Note: the PDK is modified. The flow below ran on ASAP7 with modified .lib files, in which the cells' delays, pin capacitances and power were randomly rescaled. The results are therefore not those of the original ASAP7. The other PDK files (.lef, .gds, wire RC) are unchanged.

### config.mk
export PLATFORM = asap7
export DESIGN_NAME = tone_sampler
export DESIGN_NICKNAME = d
export VERILOG_FILES = /design/src/rtl/tone_sampler.sv
export SDC_FILE = /design/constraint.sdc
export NUM_CORES = 1
export LEC_CHECK = 0
export BUFFER_PORTS_ARGS = -buffer_cell BUFx2_ASAP7_75t_R
export CAP_MARGIN = 20
export CORE_AREA = 1 1 30.4 30.6
export CORNER = TC
export DETAILED_ROUTE_END_ITERATION = 16
export DIE_AREA = 0 0 31.4 31.6
export GPL_TIMING_DRIVEN = 1
export PLACE_DENSITY = 0.54
export SKIP_CTS_REPAIR_TIMING = 1
export SYNTH_ARGS = -nofsm -noshare
export SYNTH_HDL_FRONTEND = slang
export SYNTH_SLANG_ARGS = --single-unit
export TC_NLDM_LIB_FILES = /design/modified/asap7sc7p5t_AO_RVT_TT_nldm_211120.lib /design/modified/asap7sc7p5t_INVBUF_RVT_TT_nldm_220122.lib /design/modified/asap7sc7p5t_OA_RVT_TT_nldm_211120.lib /design/modified/asap7sc7p5t_SIMPLE_RVT_TT_nldm_211120.lib /design/modified/asap7sc7p5t_SEQ_RVT_TT_nldm_220123.lib
### constraint.sdc
# times in ps, capacitances in fF
create_clock -name clk -period 2270 [get_ports clk]
set_input_delay 454 -clock clk [delete_from_list [all_inputs] [get_ports clk]]
set_output_delay 454 -clock clk [all_outputs]
set_load 0.5 [all_outputs]
### src/rtl/tone_sampler.sv
// tone_sampler: decimates a continuous sample stream to f_sample, applies a
// Q1.15 gain with rounding and saturation, and buffers results in a 2-entry FIFO.
module tone_sampler #(
  parameter int unsigned f_sample   = 48_000,
  parameter int unsigned f_clock    = 100_000_000,
  parameter int unsigned DATA_WIDTH = 24
) (
  input  logic                  clk,
  input  logic                  reset,
  input  logic                  data_in_valid_i,
  input  logic [DATA_WIDTH-1:0] data_in_data_i,
  output logic                  data_in_ready_o,
  input  logic                  gain_valid_i,
  input  logic [15:0]           gain_data_i,
  output logic                  gain_ready_o,
  output logic                  data_out_valid_o,
  output logic [DATA_WIDTH-1:0] data_out_data_o,
  input  logic                  data_out_ready_i,
  output logic [15:0]           overrun_count_o
);

  localparam int unsigned AccW  = $clog2(f_clock + f_sample + 1);
  localparam int unsigned GainW = 16;
  localparam int unsigned PW    = DATA_WIDTH + 17;
  localparam logic [GainW-1:0] UnityGain = 16'h8000;

  // Rate accumulator, input hold, gain and pipeline registers
  logic [AccW-1:0]                acc_q, acc_d, acc_sum;
  logic                           tick;
  logic [DATA_WIDTH-1:0]          hold_q;
  logic [GainW-1:0]               pend_gain_q, active_gain_q, active_gain_d;
  logic [DATA_WIDTH-1:0]          x_q;
  logic [GainW-1:0]               g_q;
  logic                           s0_v_q, s1_v_q;
  logic signed [PW-1:0]           p_q, p_d, x_ext, g_ext;
  logic signed [PW-1:0]           rnd, shifted;
  logic [DATA_WIDTH-1:0]          y;

  // FIFO registers
  logic [DATA_WIDTH-1:0]          head_q, head_d, tail_q, tail_d;
  logic [1:0]                     cnt_q, cnt_d;
  logic                           valid_q, valid_d;
  logic [15:0]                    ovr_q, ovr_d;
  logic                           push, pop;

  // Both slave inputs accept every beat
  assign data_in_ready_o = 1'b1;
  assign gain_ready_o    = 1'b1;

  // Fractional rate generator: adds f_sample per cycle, wraps at f_clock
  always_comb begin
    acc_sum = acc_q + AccW'(f_sample);
    tick    = (acc_sum >= AccW'(f_clock));
    acc_d   = tick ? (acc_sum - AccW'(f_clock)) : acc_sum;
    active_gain_d = tick ? pend_gain_q : active_gain_q;
  end

  // Multiply and round/saturate datapath
  always_comb begin
    x_ext   = PW'($signed(x_q));
    g_ext   = PW'($signed({1'b0, g_q}));
    p_d     = x_ext * g_ext;
    rnd     = p_q + $signed(PW'(16384));
    shifted = rnd >>> 15;
    if ((&shifted[PW-1:DATA_WIDTH-1]) || !(|shifted[PW-1:DATA_WIDTH-1])) begin
      y = shifted[DATA_WIDTH-1:0];
    end else if (shifted[PW-1]) begin
      y = {1'b1, {(DATA_WIDTH-1){1'b0}}};
    end else begin
      y = {1'b0, {(DATA_WIDTH-1){1'b1}}};
    end
  end

  // Front-end state: accumulator, held sample, gains, S0/S1 stages
  always_ff @(posedge clk or negedge reset) begin
    if (!reset) begin
      acc_q         <= '0;
      hold_q        <= '0;
      pend_gain_q   <= UnityGain;
      active_gain_q <= UnityGain;
      x_q           <= '0;
      g_q           <= UnityGain;
      s0_v_q        <= 1'b0;
      p_q           <= '0;
      s1_v_q        <= 1'b0;
    end else begin
      acc_q         <= acc_d;
      active_gain_q <= active_gain_d;
      if (data_in_valid_i) hold_q <= data_in_data_i;
      if (gain_valid_i) pend_gain_q <= gain_data_i;
      s0_v_q <= tick;
      if (tick) begin
        x_q <= hold_q;
        g_q <= active_gain_d;
      end
      s1_v_q <= s0_v_q;
      if (s0_v_q) p_q <= p_d;
    end
  end

  // FIFO next-state: head register plus one spare entry, drop on full
  always_comb begin
    head_d = head_q;
    tail_d = tail_q;
    cnt_d  = cnt_q;
    ovr_d  = ovr_q;
    push   = s1_v_q;
    pop    = valid_q && data_out_ready_i;
    case (cnt_q)
      2'd0: begin
        if (push) begin
          head_d = y;
          cnt_d  = 2'd1;
        end
      end
      2'd1: begin
        if (push && pop) begin
          head_d = y;
        end else if (push) begin
          tail_d = y;
          cnt_d  = 2'd2;
        end else if (pop) begin
          cnt_d  = 2'd0;
        end
      end
      default: begin
        if (pop) begin
          head_d = tail_q;
          if (push) tail_d = y;
          else      cnt_d  = 2'd1;
        end else if (push && (ovr_q != 16'hFFFF)) begin
          ovr_d = ovr_q + 16'd1;
        end
      end
    endcase
    valid_d = (cnt_d != 2'd0);
  end

  // FIFO and overrun counter registers
  always_ff @(posedge clk or negedge reset) begin
    if (!reset) begin
      head_q  <= '0;
      tail_q  <= '0;
      cnt_q   <= 2'd0;
      valid_q <= 1'b0;
      ovr_q   <= 16'd0;
    end else begin
      head_q  <= head_d;
      tail_q  <= tail_d;
      cnt_q   <= cnt_d;
      valid_q <= valid_d;
      ovr_q   <= ovr_d;
    end
  end

  assign data_out_valid_o = valid_q;
  assign data_out_data_o  = head_q;
  assign overrun_count_o  = ovr_q;

endmodule

### asap7_excerpts/config.mk
# Excerpt of asap7/config.mk
# A value set with ?= is a default, which the design's own settings replace.
export DONT_USE_CELLS          = *x1p*_ASAP7* *xp*_ASAP7*
export DONT_USE_CELLS          += SDF* ICG*
export IO_PLACER_H             ?= M4
export IO_PLACER_V             ?= M5
export PLACE_DENSITY ?= 0.60
export MIN_ROUTING_LAYER       ?= M2
export MIN_CLK_ROUTING_LAYER   ?= M4
export MAX_ROUTING_LAYER       ?= M7
### asap7_excerpts/tech.lef
# Excerpt of asap7/lef/asap7_tech_1x_201209.lef
LAYER M1
  TYPE ROUTING ;
  DIRECTION VERTICAL ;
  PITCH 0.036 ;
  WIDTH 0.018 ;
END M1
LAYER M2
  TYPE ROUTING ;
  DIRECTION HORIZONTAL ;
  WIDTH 0.018 ;
  PITCH 0.045 0.036 ;
END M2
LAYER M3
  TYPE ROUTING ;
  DIRECTION VERTICAL ;
  PITCH 0.036 ;
  WIDTH 0.018 ;
END M3
LAYER M4
  TYPE ROUTING ;
  DIRECTION HORIZONTAL ;
  PITCH 0.048 ;
  WIDTH 0.024 ;
END M4
LAYER M5
  TYPE ROUTING ;
  DIRECTION VERTICAL ;
  PITCH 0.048 ;
  WIDTH 0.024 ;
END M5
LAYER M6
  TYPE ROUTING ;
  DIRECTION HORIZONTAL ;
  PITCH 0.064 ;
  WIDTH 0.032 ;
END M6
LAYER M7
  TYPE ROUTING ;
  DIRECTION VERTICAL ;
  PITCH 0.064 ;
  WIDTH 0.032 ;
  TYPE ROUTING ;
  DIRECTION VERTICAL ;
END M7
# Excerpt of asap7/lef/asap7sc7p5t_28_R_1x_220121a.lef
SITE asap7sc7p5t
  CLASS CORE ;
  SIZE 0.054 BY 0.270 ;
END asap7sc7p5t
### asap7_excerpts/setRC.tcl
# Excerpt of asap7/setRC.tcl
# kohm/um and fF/um, for estimates until the routed wires are extracted.
set_layer_rc -layer M2 -resistance 4.62311E-02 -capacitance 1.84542E-01
set_layer_rc -layer M3 -resistance 3.63251E-02 -capacitance 1.53955E-01
set_layer_rc -layer M4 -resistance 2.03083E-02 -capacitance 1.89434E-01
set_layer_rc -layer M5 -resistance 1.93005E-02 -capacitance 1.71593E-01
set_layer_rc -layer M6 -resistance 1.18619E-02 -capacitance 1.76146E-01
set_layer_rc -layer M7 -resistance 1.25311E-02 -capacitance 1.47030E-01
set_wire_rc -signal -resistance 3.23151E-02 -capacitance 1.73323E-01
set_wire_rc -clock -resistance 5.13971E-02 -capacitance 1.44549E-01
### asap7_excerpts/modified/cells.lib
/* modified .lib: these are not the original PDK's values */
/* Excerpt of the modified library that the flow read. Cells: for some kinds of gate, the type with
   the most instances after synthesis of the first run. Some cells of the worst setup path after
   synthesis of the first run are included. Delay tables are given for some arcs of that path, cut
   to the rows and columns near its slews and loads. Where several tables fit an arc's edges, the
   slowest sets its delay; tables that set no delay on this path are left out. The other tables are
   samples, cut to their first index points. All files have the units and conditions of the first.
   Everything else is left out. */
/* /design/modified/asap7sc7p5t_AO_RVT_TT_nldm_211120.lib (modified) */
library (asap7sc7p5t_AO_RVT_TT_nldm_211120) {
  delay_model : table_lookup;
  capacitive_load_unit (1,ff);
  leakage_power_unit : "1pW";
  time_unit : "1ps";
  voltage_unit : "1V";
  nom_voltage : 0.7;
  lu_table_template (delay_template_7x7_x1) {
    variable_1 : input_net_transition;
    variable_2 : total_output_net_capacitance;
  }
  cell (AO21x1_ASAP7_75t_R) {
    area : 0.08748;
    leakage_power () {
      value : 86.1464;
    }
    pin (Y) {
      direction : output;
      function : "(A1 * A2) + (B)";
      max_capacitance : 46.08;
      timing () {
        related_pin : "A1";
        timing_sense : positive_unate;
        timing_type : combinational;
        cell_rise (delay_template_7x7_x1) {
          index_1 ("5, 10");
          index_2 ("0.72, 1.44, 2.88");
          values ( \
            "29.9547, 35.8341, 46.5175", \
            "31.9451, 37.8216, 48.4952" \
          );
        }
      }
    }
    pin (A1) {
      direction : input;
      capacitance : 0.589387;
    }
    pin (A2) {
      direction : input;
      capacitance : 0.604221;
    }
    pin (B) {
      direction : input;
      capacitance : 0.604981;
    }
  }
}
/* /design/modified/asap7sc7p5t_INVBUF_RVT_TT_nldm_220122.lib (modified) */
library (asap7sc7p5t_INVBUF_RVT_TT_nldm_211120) {
  lu_table_template (delay_template_7x7_x1) {
    variable_1 : input_net_transition;
    variable_2 : total_output_net_capacitance;
  }
  cell (BUFx2_ASAP7_75t_R) {
    area : 0.0729;
    leakage_power () {
      value : 148.704;
    }
    pin (Y) {
      direction : output;
      function : "A";
      max_capacitance : 92.16;
      timing () {
        related_pin : "A";
        timing_sense : positive_unate;
        timing_type : combinational;
        cell_fall (delay_template_7x7_x1) {
          index_1 ("5, 10, 20, 40, 80");
          index_2 ("2.88, 5.76, 11.52, 23.04");
          values ( \
            "36.1497, 44.9912, 61.2506, 92.8934", \
            "39.0175, 47.86, 64.1202, 95.821", \
            "45.0561, 53.786, 70.2176, 101.903", \
            "56.1483, 65.0256, 81.3513, 112.895", \
            "71.4751, 80.8093, 97.3113, 129.129" \
          );
        }
      }
    }
    pin (A) {
      direction : input;
      capacitance : 0.59305;
    }
  }
  cell (INVx1_ASAP7_75t_R) {
    area : 0.04374;
    leakage_power () {
      value : 52.6936;
    }
    pin (Y) {
      direction : output;
      function : "!A";
      max_capacitance : 46.08;
      timing () {
        related_pin : "A";
        timing_sense : negative_unate;
        timing_type : combinational;
        cell_fall (delay_template_7x7_x1) {
          index_1 ("10, 20, 40");
          index_2 ("0.72, 1.44");
          values ( \
            "10.8754, 14.325", \
            "14.2496, 18.8578", \
            "18.7093, 25.1299" \
          );
        }
      }
    }
    pin (A) {
      direction : input;
      capacitance : 0.502142;
    }
  }
}
/* /design/modified/asap7sc7p5t_OA_RVT_TT_nldm_211120.lib (modified) */
library (asap7sc7p5t_OA_RVT_TT_nldm_211120) {
  lu_table_template (delay_template_7x7_x1) {
    variable_1 : input_net_transition;
    variable_2 : total_output_net_capacitance;
  }
  cell (OA21x2_ASAP7_75t_R) {
    area : 0.10206;
    leakage_power () {
      value : 160.04;
    }
    pin (Y) {
      direction : output;
      function : "(A1 * B) + (A2 * B)";
      max_capacitance : 92.16;
      timing () {
        related_pin : "A2";
        timing_sense : positive_unate;
        timing_type : combinational;
        cell_fall (delay_template_7x7_x1) {
          index_1 ("10, 20, 40");
          index_2 ("1.44, 2.88, 5.76");
          values ( \
            "42.9429, 48.8672, 58.6585", \
            "48.3304, 54.2525, 64.0687", \
            "58.6222, 64.5785, 74.4363" \
          );
        }
      }
    }
    pin (A1) {
      direction : input;
      capacitance : 0.549137;
    }
    pin (A2) {
      direction : input;
      capacitance : 0.579042;
    }
    pin (B) {
      direction : input;
      capacitance : 0.566927;
    }
  }
}
/* /design/modified/asap7sc7p5t_SIMPLE_RVT_TT_nldm_211120.lib (modified) */
library (asap7sc7p5t_SIMPLE_RVT_TT_nldm_211120) {
  lu_table_template (delay_template_7x7_x1) {
    variable_1 : input_net_transition;
    variable_2 : total_output_net_capacitance;
  }
  power_lut_template (power_template_7x7_x1) {
    variable_1 : input_transition_time;
    variable_2 : total_output_net_capacitance;
  }
  cell (AND2x2_ASAP7_75t_R) {
    area : 0.08748;
    leakage_power () {
      value : 145.292;
    }
    pin (Y) {
      direction : output;
      function : "(A * B)";
      max_capacitance : 92.16;
      timing () {
        related_pin : "A";
        timing_sense : positive_unate;
        timing_type : combinational;
        cell_rise (delay_template_7x7_x1) {
          index_1 ("20, 40");
          index_2 ("1.44, 2.88");
          values ( \
            "29.2015, 33.7389", \
            "34.0308, 38.6441" \
          );
        }
      }
    }
    pin (A) {
      direction : input;
      capacitance : 0.376994;
    }
    pin (B) {
      direction : input;
      capacitance : 0.410531;
    }
  }
  cell (FAx1_ASAP7_75t_R) {
    area : 0.20412;
    leakage_power () {
      value : 205.823;
    }
    pin (CON) {
      direction : output;
      function : "(!A * !B) + (!A * !CI) + (!B * !CI)";
      max_capacitance : 46.08;
      internal_power () {
        related_pin : "CI";
        when : "(!A * B)";
        rise_power (power_template_7x7_x1) {
          index_1 ("5, 10, 20");
          index_2 ("0.72, 1.44, 2.88");
          values ( \
            "0.1917, 0.192444, 0.193149", \
            "0.190344, 0.190999, 0.191866", \
            "0.186206, 0.188193, 0.189423" \
          );
        }
      }
    }
    pin (SN) {
      direction : output;
      function : "(A * B * !CI) + (A * !B * CI) + (!A * B * CI) + (!A * !B * !CI)";
      max_capacitance : 46.08;
      timing () {
        related_pin : "A";
        timing_sense : non_unate;
        timing_type : combinational;
        cell_fall (delay_template_7x7_x1) {
          index_1 ("80, 160");
          index_2 ("0.72, 1.44");
          values ( \
            "71.174, 89.9959", \
            "86.7396, 108.356" \
          );
        }
      }
    }
    pin (A) {
      direction : input;
      capacitance : 1.49811;
    }
    pin (B) {
      direction : input;
      capacitance : 1.6373;
    }
    pin (CI) {
      direction : input;
      capacitance : 1.22546;
    }
  }
  cell (NAND2x1_ASAP7_75t_R) {
    area : 0.08748;
    leakage_power () {
      value : 93.9726;
    }
    pin (Y) {
      direction : output;
      function : "(!A) + (!B)";
      max_capacitance : 46.08;
      timing () {
        related_pin : "A";
        timing_sense : negative_unate;
        timing_type : combinational;
        cell_rise (delay_template_7x7_x1) {
          index_1 ("5, 10, 20");
          index_2 ("0.72, 1.44, 2.88");
          values ( \
            "11.6224, 14.9423, 21.4175", \
            "13.5436, 16.9725, 23.4261", \
            "17.6408, 21.005, 27.5387" \
          );
        }
      }
    }
    pin (A) {
      direction : input;
      capacitance : 0.782245;
    }
    pin (B) {
      direction : input;
      capacitance : 0.782361;
    }
  }
  cell (NOR2x1_ASAP7_75t_R) {
    area : 0.08748;
    leakage_power () {
      value : 117.35;
    }
    pin (Y) {
      direction : output;
      function : "(!A * !B)";
      max_capacitance : 46.08;
      timing () {
        related_pin : "B";
        timing_sense : negative_unate;
        timing_type : combinational;
        cell_rise (delay_template_7x7_x1) {
          index_1 ("10, 20");
          index_2 ("5.76, 11.52");
          values ( \
            "39.9705, 70.274", \
            "44.4105, 74.6141" \
          );
        }
      }
      internal_power () {
        related_pin : "B";
        rise_power (power_template_7x7_x1) {
          index_1 ("5, 10, 20");
          index_2 ("0.72, 1.44");
          values ( \
            "0.207554, 0.211621", \
            "0.200973, 0.207232", \
            "0.196455, 0.199791" \
          );
        }
      }
    }
    pin (A) {
      direction : input;
      capacitance : 1.04141;
    }
    pin (B) {
      direction : input;
      capacitance : 1.05787;
    }
  }
  cell (OR2x2_ASAP7_75t_R) {
    area : 0.08748;
    leakage_power () {
      value : 222.275;
    }
    pin (Y) {
      direction : output;
      function : "(A) + (B)";
      max_capacitance : 92.16;
      timing () {
        related_pin : "B";
        timing_sense : positive_unate;
        timing_type : combinational;
        cell_fall (delay_template_7x7_x1) {
          index_1 ("10, 20, 40");
          index_2 ("1.44, 2.88, 5.76");
          values ( \
            "25.5446, 29.1739, 35.2099", \
            "28.961, 32.5909, 38.632", \
            "35.2621, 38.9464, 45.0183" \
          );
        }
      }
    }
    pin (A) {
      direction : input;
      capacitance : 0.410441;
    }
    pin (B) {
      direction : input;
      capacitance : 0.421819;
    }
  }
  cell (TIEHIx1_ASAP7_75t_R) {
    area : 0.04374;
    leakage_power () {
      value : 0.84176;
    }
    pin (H) {
      direction : output;
      function : "1";
    }
  }
  cell (XNOR2x2_ASAP7_75t_R) {
    area : 0.16038;
    leakage_power () {
      value : 172.672;
    }
    pin (Y) {
      direction : output;
      function : "(A * B) + (!A * !B)";
      max_capacitance : 92.16;
      timing () {
        related_pin : "B";
        timing_sense : negative_unate;
        timing_type : combinational;
        when : "!A";
        cell_rise (delay_template_7x7_x1) {
          index_1 ("5, 10, 20");
          index_2 ("1.44, 2.88, 5.76");
          values ( \
            "36.6612, 40.9544, 48.7631", \
            "38.6586, 42.9231, 50.7334", \
            "42.5389, 46.8356, 54.6477" \
          );
        }
      }
    }
    pin (A) {
      direction : input;
      capacitance : 1.08937;
    }
    pin (B) {
      direction : input;
      capacitance : 1.05319;
    }
  }
}
/* /design/modified/asap7sc7p5t_SEQ_RVT_TT_nldm_220123.lib (modified) */
library (asap7sc7p5t_SEQ_RVT_TT_nldm_220123) {
  lu_table_template (delay_template_7x7) {
    variable_1 : input_net_transition;
    variable_2 : total_output_net_capacitance;
  }
  power_lut_template (passive_power_template_7x1) {
    variable_1 : input_transition_time;
  }
  cell (DFFASRHQNx1_ASAP7_75t_R) {
    area : 0.37908;
    leakage_power () {
      value : 435.718;
    }
    pin (QN) {
      direction : output;
      function : "IQN";
      max_capacitance : 46.08;
      timing () {
        related_pin : "CLK";
        timing_sense : non_unate;
        timing_type : rising_edge;
        cell_fall (delay_template_7x7) {
          index_1 ("5, 10, 20");
          index_2 ("1.44, 2.88");
          values ( \
            "97.6634, 112.923", \
            "100.561, 115.828", \
            "106.204, 121.474" \
          );
        }
      }
    }
    pin (CLK) {
      direction : input;
      capacitance : 0.374948;
      internal_power () {
        when : "(!D * !RESETN * !SETN * !QN)";
        rise_power (passive_power_template_7x1) {
          index_1 ("5, 10");
          values ( \
            "0.283035, 0.279954" \
          );
        }
      }
    }
    pin (D) {
      direction : input;
      capacitance : 0.45496;
    }
    pin (RESETN) {
      direction : input;
      capacitance : 0.59923;
    }
    pin (SETN) {
      direction : input;
      capacitance : 0.874355;
    }
    ff (IQN,IQNN) {
      clear : "!SETN";
      clocked_on : "CLK";
      next_state : "!D";
      preset : "!RESETN";
    }
  }
}
# results with the modified .lib
Cells and area after synthesis of the first run, for the excerpt's cell types
Cells by type: INVx1 (number 704, total area 30.793 um2); NOR2x1 (number 404, total area 35.342 um2); FAx1 (number 345, total area 70.421 um2); DFFASRHQNx1 (number 196, total area 74.300 um2); BUFx2 (number 166, total area 12.101 um2); XNOR2x2 (number 138, total area 22.132 um2); OR2x2 (number 106, total area 9.273 um2); OA21x2 (number 92, total area 9.390 um2); AND2x2 (number 80, total area 6.998 um2); NAND2x1 (number 77, total area 6.736 um2); AO21x1 (number 65, total area 5.686 um2); TIEHIx1 (number 1, total area 0.044 um2); other types (32) (number 459, total area 58.364 um2); all cells (number 2833, total area 341.580 um2).

Slew, load and delay along the worst setup path after synthesis of the first run
Ideal clock, no wire load.

Kind: reg-to-reg. Clock arrival at the launching flip-flop: 0.0 ps.

Arc by arc: DFFASRHQNx1 (timing arc CLK -> QN, transitions rise -> fall, input transition 0.0 ps, load 2.68 fF, arc delay 107.9 ps, arrival at the output 107.9 ps); BUFx2 (timing arc A -> Y, transitions fall -> fall, input transition 61.6 ps, load 5.45 fF, arc delay 72.6 ps, arrival at the output 180.4 ps); XNOR2x2 (timing arc A -> Y, transitions fall -> rise, input transition 40.5 ps, load 2.11 fF, arc delay 50.1 ps, arrival at the output 230.5 ps); XNOR2x2 (timing arc B -> Y, transitions rise -> fall, input transition 21.5 ps, load 0.42 fF, arc delay 46.7 ps, arrival at the output 277.3 ps); OR2x2 (timing arc B -> Y, transitions fall -> fall, input transition 11.5 ps, load 0.59 fF, arc delay 23.9 ps, arrival at the output 301.2 ps); BUFx2 (timing arc A -> Y, transitions fall -> fall, input transition 9.9 ps, load 7.84 fF, arc delay 53.7 ps, arrival at the output 354.9 ps); OA21x2 (timing arc B -> Y, transitions fall -> fall, input transition 51.1 ps, load 0.58 fF, arc delay 49.3 ps, arrival at the output 404.2 ps); OA21x2 (timing arc A2 -> Y, transitions fall -> fall, input transition 16.0 ps, load 1.06 fF, arc delay 44.6 ps, arrival at the output 448.8 ps); NOR2x1 (timing arc B -> Y, transitions fall -> rise, input transition 18.7 ps, load 10.47 fF, arc delay 68.5 ps, arrival at the output 517.3 ps); FAx1 (timing arc A -> SN, transitions rise -> fall, input transition 131.6 ps, load 0.50 fF, arc delay 75.0 ps, arrival at the output 592.3 ps); INVx1 (timing arc A -> Y, transitions fall -> rise, input transition 50.7 ps, load 1.22 fF, arc delay 29.6 ps, arrival at the output 621.9 ps); FAx1 (timing arc CI -> CON, transitions rise -> fall, input transition 33.8 ps, load 0.50 fF, arc delay 27.2 ps, arrival at the output 649.0 ps); [... 6 more ...]; XOR2x2 (timing arc B -> Y, transitions fall -> rise, input transition 103.4 ps, load 2.23 fF, arc delay 74.9 ps, arrival at the output 991.2 ps); AND2x2 (timing arc A -> Y, transitions rise -> rise, input transition 24.2 ps, load 1.72 fF, arc delay 31.1 ps, arrival at the output 1022.3 ps); INVx1 (timing arc A -> Y, transitions rise -> fall, input transition 16.7 ps, load 0.55 fF, arc delay 12.1 ps, arrival at the output 1034.4 ps); OA21x2 (timing arc A1 -> Y, transitions fall -> fall, input transition 12.0 ps, load 2.18 fF, arc delay 46.9 ps, arrival at the output 1081.2 ps); MAJx2 (timing arc C -> Y, transitions fall -> fall, input transition 23.6 ps, load 0.79 fF, arc delay 39.6 ps, arrival at the output 1120.8 ps); MAJx2 (timing arc C -> Y, transitions fall -> fall, input transition 16.7 ps, load 0.79 fF, arc delay 37.2 ps, arrival at the output 1158.0 ps); MAJx2 (timing arc C -> Y, transitions fall -> fall, input transition 15.4 ps, load 0.79 fF, arc delay 36.7 ps, arrival at the output 1194.7 ps); MAJx2 (timing arc C -> Y, transitions fall -> fall, input transition 15.9 ps, load 0.56 fF, arc delay 36.2 ps, arrival at the output 1230.8 ps); OA21x2 (timing arc B -> Y, transitions fall -> fall, input transition 14.9 ps, load 0.56 fF, arc delay 31.9 ps, arrival at the output 1262.7 ps); OA21x2 (timing arc B -> Y, transitions fall -> fall, input transition 14.4 ps, load 0.94 fF, arc delay 32.9 ps, arrival at the output 1295.6 ps); XNOR2x2 (timing arc B -> Y, transitions fall -> rise, input transition 19.7 ps, load 0.58 fF, arc delay 39.8 ps, arrival at the output 1335.5 ps); OA21x2 (timing arc A2 -> Y, transitions rise -> rise, input transition 11.8 ps, load 0.45 fF, arc delay 34.2 ps, arrival at the output 1369.7 ps).

Data arrival time: 1369.7 ps. Required time: 2229.1 ps. Setup slack: 859.4 ps.

# results with the modified .lib
==> results of run 1 <==
## metrics by stage
step	util, %	area, um2	total power, mW	setup slack [ps]
after floorplan	-	350	0.116	859
after global placement	41.3	356	0.128	786
after detailed placement	41.3	356	0.128	774
after CTS	42.2	364	0.223	766
after global routing	42.2	364	0.229	706
final	42.2	364	0.220	765
## registers in the layout, summed over array words and instances (netlist names), 2 cells and up
register,cells
acc_q,20
cnt_q,2
data_out_data_o,24
g_q,16
hold_q,24
overrun_count_o,16
p_q,27
pend_gain_q,16
tail_q,24
x_q,24
## cells in the final DEF (no fill, tap or decap), types with 5 or more instances in the layout
cell	n
INVx1	704
NOR2x1	404
FAx1	345
TIEHIx1	198
DFFASRHQNx1	196
XNOR2x2	138
OR2x2	106
OA21x2	92
BUFx2	83
AND2x2	80
NAND2x1	77
MAJx2	70
XOR2x2	65
AO21x1	64
OR3x1	58
BUFx3	49
AOI21x1	42
AND3x1	39
OR4x1	26
OAI21x1	25
AO221x1	24
AOI22x1	24
BUFx16f	16
OA211x2	13
NAND2x2	10
OR5x1	9
NAND3x1	7
AND4x1	5
AO31x2	5
NOR3x1	5
## how the worst max path moves through the flow
stage                     startpoint      end  slack (ps)  cells past startpoint
final                         g_q[4]  p_q[38]         765                     25
after global placement        g_q[4]  p_q[38]         786                     25
after floorplan               g_q[2]  p_q[38]         859                     27
after detailed placement      g_q[4]  p_q[38]         774                     25
after CTS                     g_q[4]  p_q[38]         766                     25
after global routing          g_q[4]  p_q[38]         706                     25
## cell type report
| cell class | instances | share of cell area [%] |
|---|---|---|
| Clock buffer | 21 | 1.76 |
| Clock inverter | 11 | 0.488 |
| Inverter | 704 | 8.46 |
| Multi-Input combinational cell | 1758 | 61.3 |
| Sequential cell | 196 | 20.4 |
| Tap cell | 273 | 2.19 |
| Tie cell | 198 | 2.38 |
| Timing Repair Buffer | 136 | 3.01 |
## critical path, stage by stage (launching register included)
cell	delay [ps]
DFFASRHQNx1	148
BUFx3	110
XNOR2x2	71
OR2x2	42
OA21x2	46
OA21x2	49
NOR2x1	75
FAx1	85
INVx1	32
FAx1	58
INVx1	31
FAx1	57
INVx1	30
FAx1	138
XOR2x2	86
AND2x2	33
INVx1	14
OA21x2	49
MAJx2	41
MAJx2	39
MAJx2	38
MAJx2	37
OA21x2	34
OA21x2	34
XNOR2x2	40
OA21x2	35
## layer usage
| metal | track usage, % | vias to the layer above | wire [um] |
|---|---|---|---|
| M5 | 1.22 | 0 | 65 |
| M7 | 0 | - | 0 |
| M1 | - | 7794 | - |
| M4 | 1.45 | 52 | 440 |
| M6 | 0 | 0 | 0 |
| M2 | 19.9 | 12800 | 2620 |
| M3 | 16.5 | 937 | 3200 |
## kinds of logic after synthesis
kind of cell,synth area share (%)
compound gates,10.5
xor+xnor,9.63
fa+ha+maj,23.3
buf+inv,12.8
flops,21.8
other cells,0.0128
simple gates,22.0
## power by group
| group | total, mW | internal [mW] | leakage [nW] | switching [mW] |
|---|---|---|---|---|
| registers | 0.0953 | 0.0901 | 49.7 | 0.00519 |
| clock network | 0.0950 | 0.0540 | 12.5 | 0.0410 |
| logic | 0.0300 | 0.0161 | 288 | 0.0136 |
| total | 0.220 | 0.160 | 351 | 0.0599 |
==> results.ini, run 1 <==
[run_status]
status=finished clean

[power]
power.leakage_nw=351
ir_worst_vdd_mv=0.736
pwr_density_cell_mw_per_mm2=605

[finish]
drive_gt1_share_pct=25.1
layout.area.seq_um2=74.3
multi_input_area_um2=223
final_cells=3297
syn2layout_area_growth_pct=6.65
nNetsFinal=3401
fillers=4496
n_antenna_cell=0

[cts]
tritoncts=built
cts_sinks=196
clk_path_buf_depth=2
cts_buffers=17
clock_latency_ps=159
htreeDepth=4
path_clk_slew_ps=26
clock-root-buffer=BUFx8

[placement]
routabilityCongestion=0.562
port_buffers=85
dpl.cell_count=3265
place_hpwl_um=5170

[worst_setup_path]
r2r-end=p_q[38]
critical_path_peak_fanout=21
r2r_start=g_q[4]
end_kind=register
cp.arrival_ps=1621
ff2ff_path_depth=25
critPathKind=register to register
crit_required_ps=2386
r2r_setup_slack_ps=765
start_kind=register

[logic_synthesis]
yosysMostFrequentCell=INVx1
synth-seq-area-share_pct=21.8
async_flop_share_pct=100
synth_commonest_cells=704 x INVx1, 404 x NOR2x1, 345 x FAx1
yosys_warnings=1
synth_seq_cells=196
syn_inst=2833
synth_area_leaders=DFFASRHQNx1 22%, FAx1 21%, NOR2x1 10%, INVx1 9.0%, XNOR2x2 6.5%
syn_avg_cell_area_um2=0.121
ys_types=44
synthesis.area_um2=342
synth_top_area_share_pct=21.8
yosys.area.top_type=DFFASRHQNx1
synth_top_flop_cell=DFFASRHQNx1

[die]
dieHeight_um=31.6
fp.coreArea_um2=863
die_x_um=31.4
ios=88
initial_core_util_pct=39.6
row_count=109
dieArea_um2=992

[route]
ant_nets=0
drc_errors=0
drtIter0Drc=579
vias_per_cell=6.55
detail_route.wl_per_cell_um=1.92
routed_wl_um=6320
vias=21600
drtPass1Iterations=4

[grt]
grt_pass1_wl_um=10600
grt_max_degree=82
grt.overflow.total=0
grt.total_usage_pct=8.02
first_global_vias=21200

[worst_hold_path]
hold_start=tail_q[22]
holdCritPathClass=register to register
hold_depth=1
min_to=tail_q[22]

[sta]
max_freq_mhz=664
tightest_slew_ps=259
max_slew_margin_pct=19.1
finClkSkew_ps=18.9
slew_violations=0
finalCriticalPeriod_ps=1505
fin_crit_sh_pct=66.3
setup_viol=0
hold_viol_final=0
hold_ws_ps=98.2
setup_tns_ps=0
rsz0062_at_grt=no

[job]
maxCapViolCount=0

(Power assumes the default switching activity.)
==> run 2: changes to the inputs <==
--- a/config.mk
+++ b/config.mk
@@ -5,14 +5,15 @@
 export SDC_FILE = /design/constraint.sdc
 export NUM_CORES = 1
 export LEC_CHECK = 0
+export ABC_AREA = 1
 export BUFFER_PORTS_ARGS = -buffer_cell BUFx2_ASAP7_75t_R
 export CAP_MARGIN = 20
-export CORE_AREA = 1 1 30.4 30.6
+export CORE_AREA = 1 1 31.2 31.4
 export CORNER = TC
 export DETAILED_ROUTE_END_ITERATION = 16
-export DIE_AREA = 0 0 31.4 31.6
+export DIE_AREA = 0 0 32.2 32.4
 export GPL_TIMING_DRIVEN = 1
-export PLACE_DENSITY = 0.54
+export PLACE_DENSITY = 0.57
 export SKIP_CTS_REPAIR_TIMING = 1
 export SYNTH_ARGS = -nofsm -noshare
 export SYNTH_HDL_FRONTEND = slang
==> constraint.sdc (replaced) <==
# times in ps, capacitances in fF
create_clock -name clk -period 1360 [get_ports clk]
set_input_delay 272 -clock clk [delete_from_list [all_inputs] [get_ports clk]]
set_output_delay 272 -clock clk [all_outputs]
set_load 0.5 [all_outputs]
# results with the modified .lib
==> results.ini, run 2 <==
[route]
vias=22100  ; +2.5%
routed_wl_um=6300  ; -0.36%
drtPass1Iterations=4  ; unchanged
detail_route.wl_per_cell_um=1.69  ; -12%
drtIter0Drc=473  ; -18%
ant_nets=0  ; unchanged
vias_per_cell=5.95  ; -9.1%
drc_errors=0  ; unchanged

[cts]
htreeDepth=4  ; unchanged
path_clk_slew_ps=26  ; about the same
cts_buffers=17  ; unchanged
tritoncts=built
clock_latency_ps=157  ; about the same
clock-root-buffer=BUFx8
clk_path_buf_depth=2  ; unchanged
cts_sinks=196  ; unchanged

[placement]
place_hpwl_um=5260  ; +1.6%
detailed_place.area_um2=380  ; +6.8%
port_buffers=85  ; unchanged
routabilityCongestion=0.572  ; +1.9%

[die]
dieHeight_um=32.4  ; +2.5%
row_count=112  ; +2.8%
ios=88  ; unchanged
initial_core_util_pct=39.7  ; +0.16 points
die_x_um=32.2  ; +2.5%
dieArea_mm2=0.00104  ; +5.1%
fp.coreArea_um2=911  ; +5.6%

[power]
pwr_density_cell_mw_per_mm2=907  ; +50%
power.leakage_nw=369  ; +5.2%
ir_worst_vdd_mv=1.10  ; +49%

[finish]
top_register=p_q
final_common_cell=INVx1
drive_gt1_share_pct=16.4  ; -8.7 points
most-common-layout-cells=860 x INVx1, 469 x NOR2x1, 441 x NAND2x1
largest_reg_flops=27  ; unchanged
nNetsFinal=3816  ; +12%
n_antenna_cell=0  ; unchanged
finish.instance_area_um2=390  ; +7.0%
syn2layout_area_growth_pct=7.63

[job]
maxCapViolCount=0  ; unchanged

[sta]
slew_violations=0  ; unchanged
finalCriticalPeriod_ps=1284  ; -222 ps
tightest_slew_ps=262  ; +3.56 ps
setup_viol=0  ; unchanged
max_slew_margin_pct=18.0  ; -1.1 points
hold_viol_final=0  ; unchanged
max_freq_mhz=779  ; +17%
rsz0062_at_grt=no
finClkSkew_ps=15.8  ; -3.11 ps
setup_tns_ps=0  ; unchanged
fin_crit_sh_pct=94.4  ; +28 points

[logic_synthesis]
synth_commonest_cells=860 x INVx1, 469 x NOR2x1, 441 x NAND2x1
synth_area_leaders=DFFASRHQNx1 21%, FAx1 19%, NOR2x1 11%, NAND2x1 11%, INVx1 10%
async_flop_share_pct=100  ; unchanged
yosys.area.top_type=DFFASRHQNx1
yosys_warnings=1  ; unchanged
syn_inst=3205  ; +13%
synth_seq_cells=196  ; unchanged
synthesis.area_um2=362  ; +6.0%
ys_types=36  ; -18%
yosysMostFrequentCell=INVx1
synth-seq-area-share_pct=20.5  ; -1.2 points
synth_top_area_share_pct=20.5  ; -1.2 points
syn_avg_cell_area_um2=0.113  ; -6.3%
synth_top_flop_cell=DFFASRHQNx1

[worst_hold_path]
holdCritPathClass=register to register
hold_depth=1  ; unchanged

[worst_setup_path]
crit_required_ps=1477  ; -909 ps
critical_path_peak_fanout=21  ; unchanged
end_kind=register
cp.arrival_ps=1400  ; -220 ps
start_kind=register
ff2ff_path_depth=24  ; -4.0%
critPathKind=register to register

[grt]
grt_pass1_wl_um=10600  ; +0.33%
grt.total_usage_pct=7.76  ; -0.27 points
grt_max_degree=76  ; -7.3%
first_global_vias=21300  ; +0.54%
grt.overflow.total=0  ; unchanged

[run_status]
status=finished clean

[run 2: metal layers]
metal | vias to the layer above | wire length (um) | track usage (%)
M4 | 44 | 453 | 1.78
M3 | 834 | 3090 | 15.5
M5 | 0 | 44 | 0.888
M6 | 0 | 0 | 0
M2 | 12700 | 2710 | 19.6
M7 | - | 0 | 0
M1 | 8610 | - | -
[run 2: critical path, cell delays in order (launching register included)]
cell	delay [ps]
DFFASRHQNx1	131
BUFx3	115
NOR2x1	52
FAx1	68
INVx1	28
FAx1	50
INVx1	25
FAx1	79
INVx1	33
FAx1	56
INVx1	28
FAx1	56
INVx1	28
FAx1	104
NOR2x1	47
NOR2x1	40
AND2x2	40
AO21x1	44
AO21x1	52
AO221x1	58
INVx1	17
NAND2x1	14
XOR2x2	47
NAND2x1	11
NAND2x1	16
[run 2: report_power, final]
group          switching [mW]  internal, mW
registers             0.00472         0.139
logic                  0.0201        0.0168
clock network          0.0717         0.101
[run 2: final timing paths]
| check | start | slack (ps) | to |
|---|---|---|---|
| max in group asynchronous | reset | 1033 | pend_gain_q[15] |
| max | g_q[4] | 76 | p_q[34] |
| min reg2reg | hold_q[9] | 94 | x_q[9] |
| min in group asynchronous | reset | 107 | acc_q[13] |
| max reg2reg | g_q[4] | 76 | p_q[34] |
| min | hold_q[9] | 94 | x_q[9] |
[run 2: metrics by stage]
step | total power [mW] | instances | utilization (%) | worst slack, ps | hold slack [ps]
global placement | 0.185 | 3688 | 41.7 | 75.9 | 98.1
global route | 0.367 | 3720 | 42.8 | 5.59 | 98.8
floorplan | 0.172 | 3402 | - | 33.8 | 94.7
detailed placement | 0.186 | 3688 | 41.7 | 77.2 | 98.7
finish | 0.353 | 3720 | 42.8 | 76.4 | 94.4
CTS | 0.358 | 3720 | 42.8 | 64.0 | 92.6
[run 2: cell type report]
type                       count  area, um2
tap                          281       8.19
sequential                   196       74.3
clock buffer                  21       7.06
clock inverter                11       2.45
multi-input combinational   1999        238
tie                          198       8.66
fill                        4884        521
timing repair buffer         147       12.8
inverter                     867       38.1
[run 2: cells by family after synthesis]
family | count (synthesis) | synth area share, %
AND/OR/NAND/NOR | 1204 | 30.9
AO/OA/AOI/OAI | 263 | 7.26
XOR/XNOR | 176 | 7.80
adder cells (fa/ha/maj) | 356 | 19.8
other | 1 | 0.0121
buffers and inverters | 1009 | 13.7
flip-flops | 196 | 20.5
==> run 3: changes to the inputs <==
--- a/config.mk
+++ b/config.mk
@@ -8,12 +8,12 @@
 export ABC_AREA = 1
 export BUFFER_PORTS_ARGS = -buffer_cell BUFx2_ASAP7_75t_R
 export CAP_MARGIN = 20
-export CORE_AREA = 1 1 31.2 31.4
+export CORE_AREA = 1 1 28.6 28.8
 export CORNER = TC
 export DETAILED_ROUTE_END_ITERATION = 16
-export DIE_AREA = 0 0 32.2 32.4
+export DIE_AREA = 0 0 29.6 29.8
 export GPL_TIMING_DRIVEN = 1
-export PLACE_DENSITY = 0.57
+export PLACE_DENSITY = 0.66
 export SKIP_CTS_REPAIR_TIMING = 1
 export SYNTH_ARGS = -nofsm -noshare
 export SYNTH_HDL_FRONTEND = slang
# results with the modified .lib
==> results.ini, run 3 (same netlist as run 2, synthesis figures left out) <==
[finish]
syn2layout_area_growth_pct=7.20
final_cells=3693  ; -0.73%
final_common_cell=INVx1
nNetsFinal=3815  ; -0.026%
n_antenna_cell=0  ; unchanged
largest_reg_flops=27  ; unchanged
finish.instance_area_um2=388  ; -0.40%
most-common-layout-cells=859 x INVx1, 469 x NOR2x1, 441 x NAND2x1
fin_util_pct=51.2  ; +8.4 points
drive_gt1_share_pct=16.4  ; -0.020 points
top_register=p_q

[sta]
slew_violations=0  ; unchanged
fin_crit_sh_pct=94.1  ; -0.24 points
max_slew_margin_pct=22.1  ; +4.1 points
timing.final.ws_setup_ps=79.7  ; +3.31 ps
setup_tns_ps=0  ; unchanged
setup_viol=0  ; unchanged
rsz0062_at_grt=no
finClkSkew_ps=18.0  ; +2.19 ps
hold_viol_final=0  ; unchanged
hold_ws_ps=92.0  ; -2.41 ps
max_freq_mhz=781  ; +0.26%
tightest_slew_ps=249  ; -13.2 ps
finalCriticalPeriod_ps=1280  ; -3.31 ps

[cts]
htreeDepth=4  ; unchanged
clock-root-buffer=BUFx8
cts_sinks=196  ; unchanged
clock_latency_ps=159  ; about the same
cts_buffers=17  ; unchanged
tritoncts=built
path_clk_slew_ps=27  ; about the same
clk_path_buf_depth=2  ; unchanged

[worst_setup_path]
slowest_delay_ps=173  ; +43 ps
path_cells=BUFx3 -> NOR2x1 -> FAx1 -> INVx1 -> FAx1 -> INVx1 -> FAx1 -> INVx1 -> FAx1 -> INVx1 -> FAx1 -> INVx1 -> FAx1 -> NOR2x1 -> NOR2x1 -> AND2x2 -> AO21x1 -> AO21x1 -> AO221x1 -> INVx1 -> NAND2x1 -> XOR2x2 -> NAND2x1 -> NAND2x1
cp.arrival_ps=1396  ; -4 ps
end_kind=register
crit_required_ps=1476  ; about the same
critPathKind=register to register
worst_path_max_delay_cell=DFFASRHQNx1
critical_path_peak_fanout=9  ; -57%
start_kind=register

[grt]
grt_max_degree=72  ; -5.3%
first_global_vias=21500  ; +1.0%
grt.overflow.total=0  ; unchanged
grt_pass1_wl_um=10300  ; -3.1%
grt.total_usage_pct=8.77  ; +1.0 points

[route]
drtPass1Iterations=4  ; unchanged
wl_m3_um=2970  ; -4.1%
route.m4.wl_um=505  ; +11%
drc_errors=0  ; unchanged
ant_nets=0  ; unchanged
routed_wl_um=5940  ; -5.7%
route.top_layer_used=M6
vias=22300  ; +0.51%
drt-m2-wl_um=2420  ; -11%
drtIter0Drc=577  ; +22%
vias_per_cell=6.03  ; +1.2%
detail_route.wl_per_cell_um=1.61  ; -5.0%

[placement]
place_hpwl_um=5010  ; -4.8%
routabilityCongestion=0.580  ; +1.3%
port_buffers=85  ; unchanged
dpl.cell_count=3662  ; -0.70%
place_ws_ps=82.1  ; +4.96 ps
detailed_place.area_um2=379  ; -0.21%

[die]
initial_core_util_pct=47.7  ; +8.0 points
dieArea_um2=882  ; -15%
ios=88  ; unchanged
dieHeight_um=29.8  ; -8.0%
fp.coreArea_um2=758  ; -17%
die_x_um=29.6  ; -8.1%
row_count=102  ; -8.9%

[power]
power_mw=0.337  ; -4.6%
ir_worst_vdd_mv=1.27  ; +16%
power.leakage_nw=367  ; -0.56%
pwr_density_cell_mw_per_mm2=868  ; -4.2%

[run_status]
status=finished clean

[job]
maxCapViolCount=0  ; unchanged

[worst_hold_path]
holdCritPathClass=register to register

-- run 3: cell types whose count changed in the layout (fill, tap and decap cells not counted) --
cell,delta
INVx8,+1
CKINVDCx10,+1
INVx4,-1
CKINVDCx8,-1
INVx1,-1
CKINVDCx5p33,-1
CKINVDCx6p67,+2
INVx3,+1
BUFx24,-3
BUFx5,+1
BUFx4f,-1
-- run 3: final timing paths --
check	to	depth (start not counted)	start	slack, ps
setup / recovery	p_q[34]	24	g_q[12]	80
hold / removal	x_q[16]	1	hold_q[16]	92
setup reg to reg	p_q[34]	24	g_q[12]	80
hold reg to reg	x_q[16]	1	hold_q[16]	92
max in group asynchronous	tail_q[12]	3	reset	931
min in group asynchronous	acc_q[11]	1	reset	104
-- run 3: routing by layer --
metal | global-route usage, % | up-vias
M2 | 22.3 | 12700
M7 | 0 | -
M6 | 0 | 0
M1 | - | 8605
M5 | 1.01 | 2
M3 | 17.6 | 897
M4 | 2.09 | 46
-- run 3: report_power, final --
group          total [mW]  internal [mW]  leakage, nW  switching [mW]
Clock               0.156         0.0849         12.2          0.0710
Sequential          0.144          0.139         48.7         0.00471
Combinational      0.0373         0.0168          306          0.0202
Total               0.337          0.241          367          0.0959
-- run 3: worst max-delay path: cells and delay by family, from the launching register on --
| kind | cells | cell delay, ps |
|---|---|---|
| buf+inv | 7 | 259 |
| fa+ha+maj | 6 | 385 |
| xor+xnor | 1 | 45 |
| flops | 1 | 173 |
| simple gates | 7 | 204 |
| compound gates | 3 | 166 |
-- run 3: cell type report --
| cell class | instances | area, um2 |
|---|---|---|
| Clock buffer | 19 | 5.86 |
| Clock inverter | 12 | 2.95 |
| Fill cell | 4163 | 370 |
| Inverter | 867 | 38.1 |
| Multi-Input combinational cell | 1999 | 238 |
| Sequential cell | 196 | 74.3 |
| Tap cell | 256 | 7.46 |
| Tie cell | 198 | 8.66 |
| Timing Repair Buffer | 146 | 12.7 |
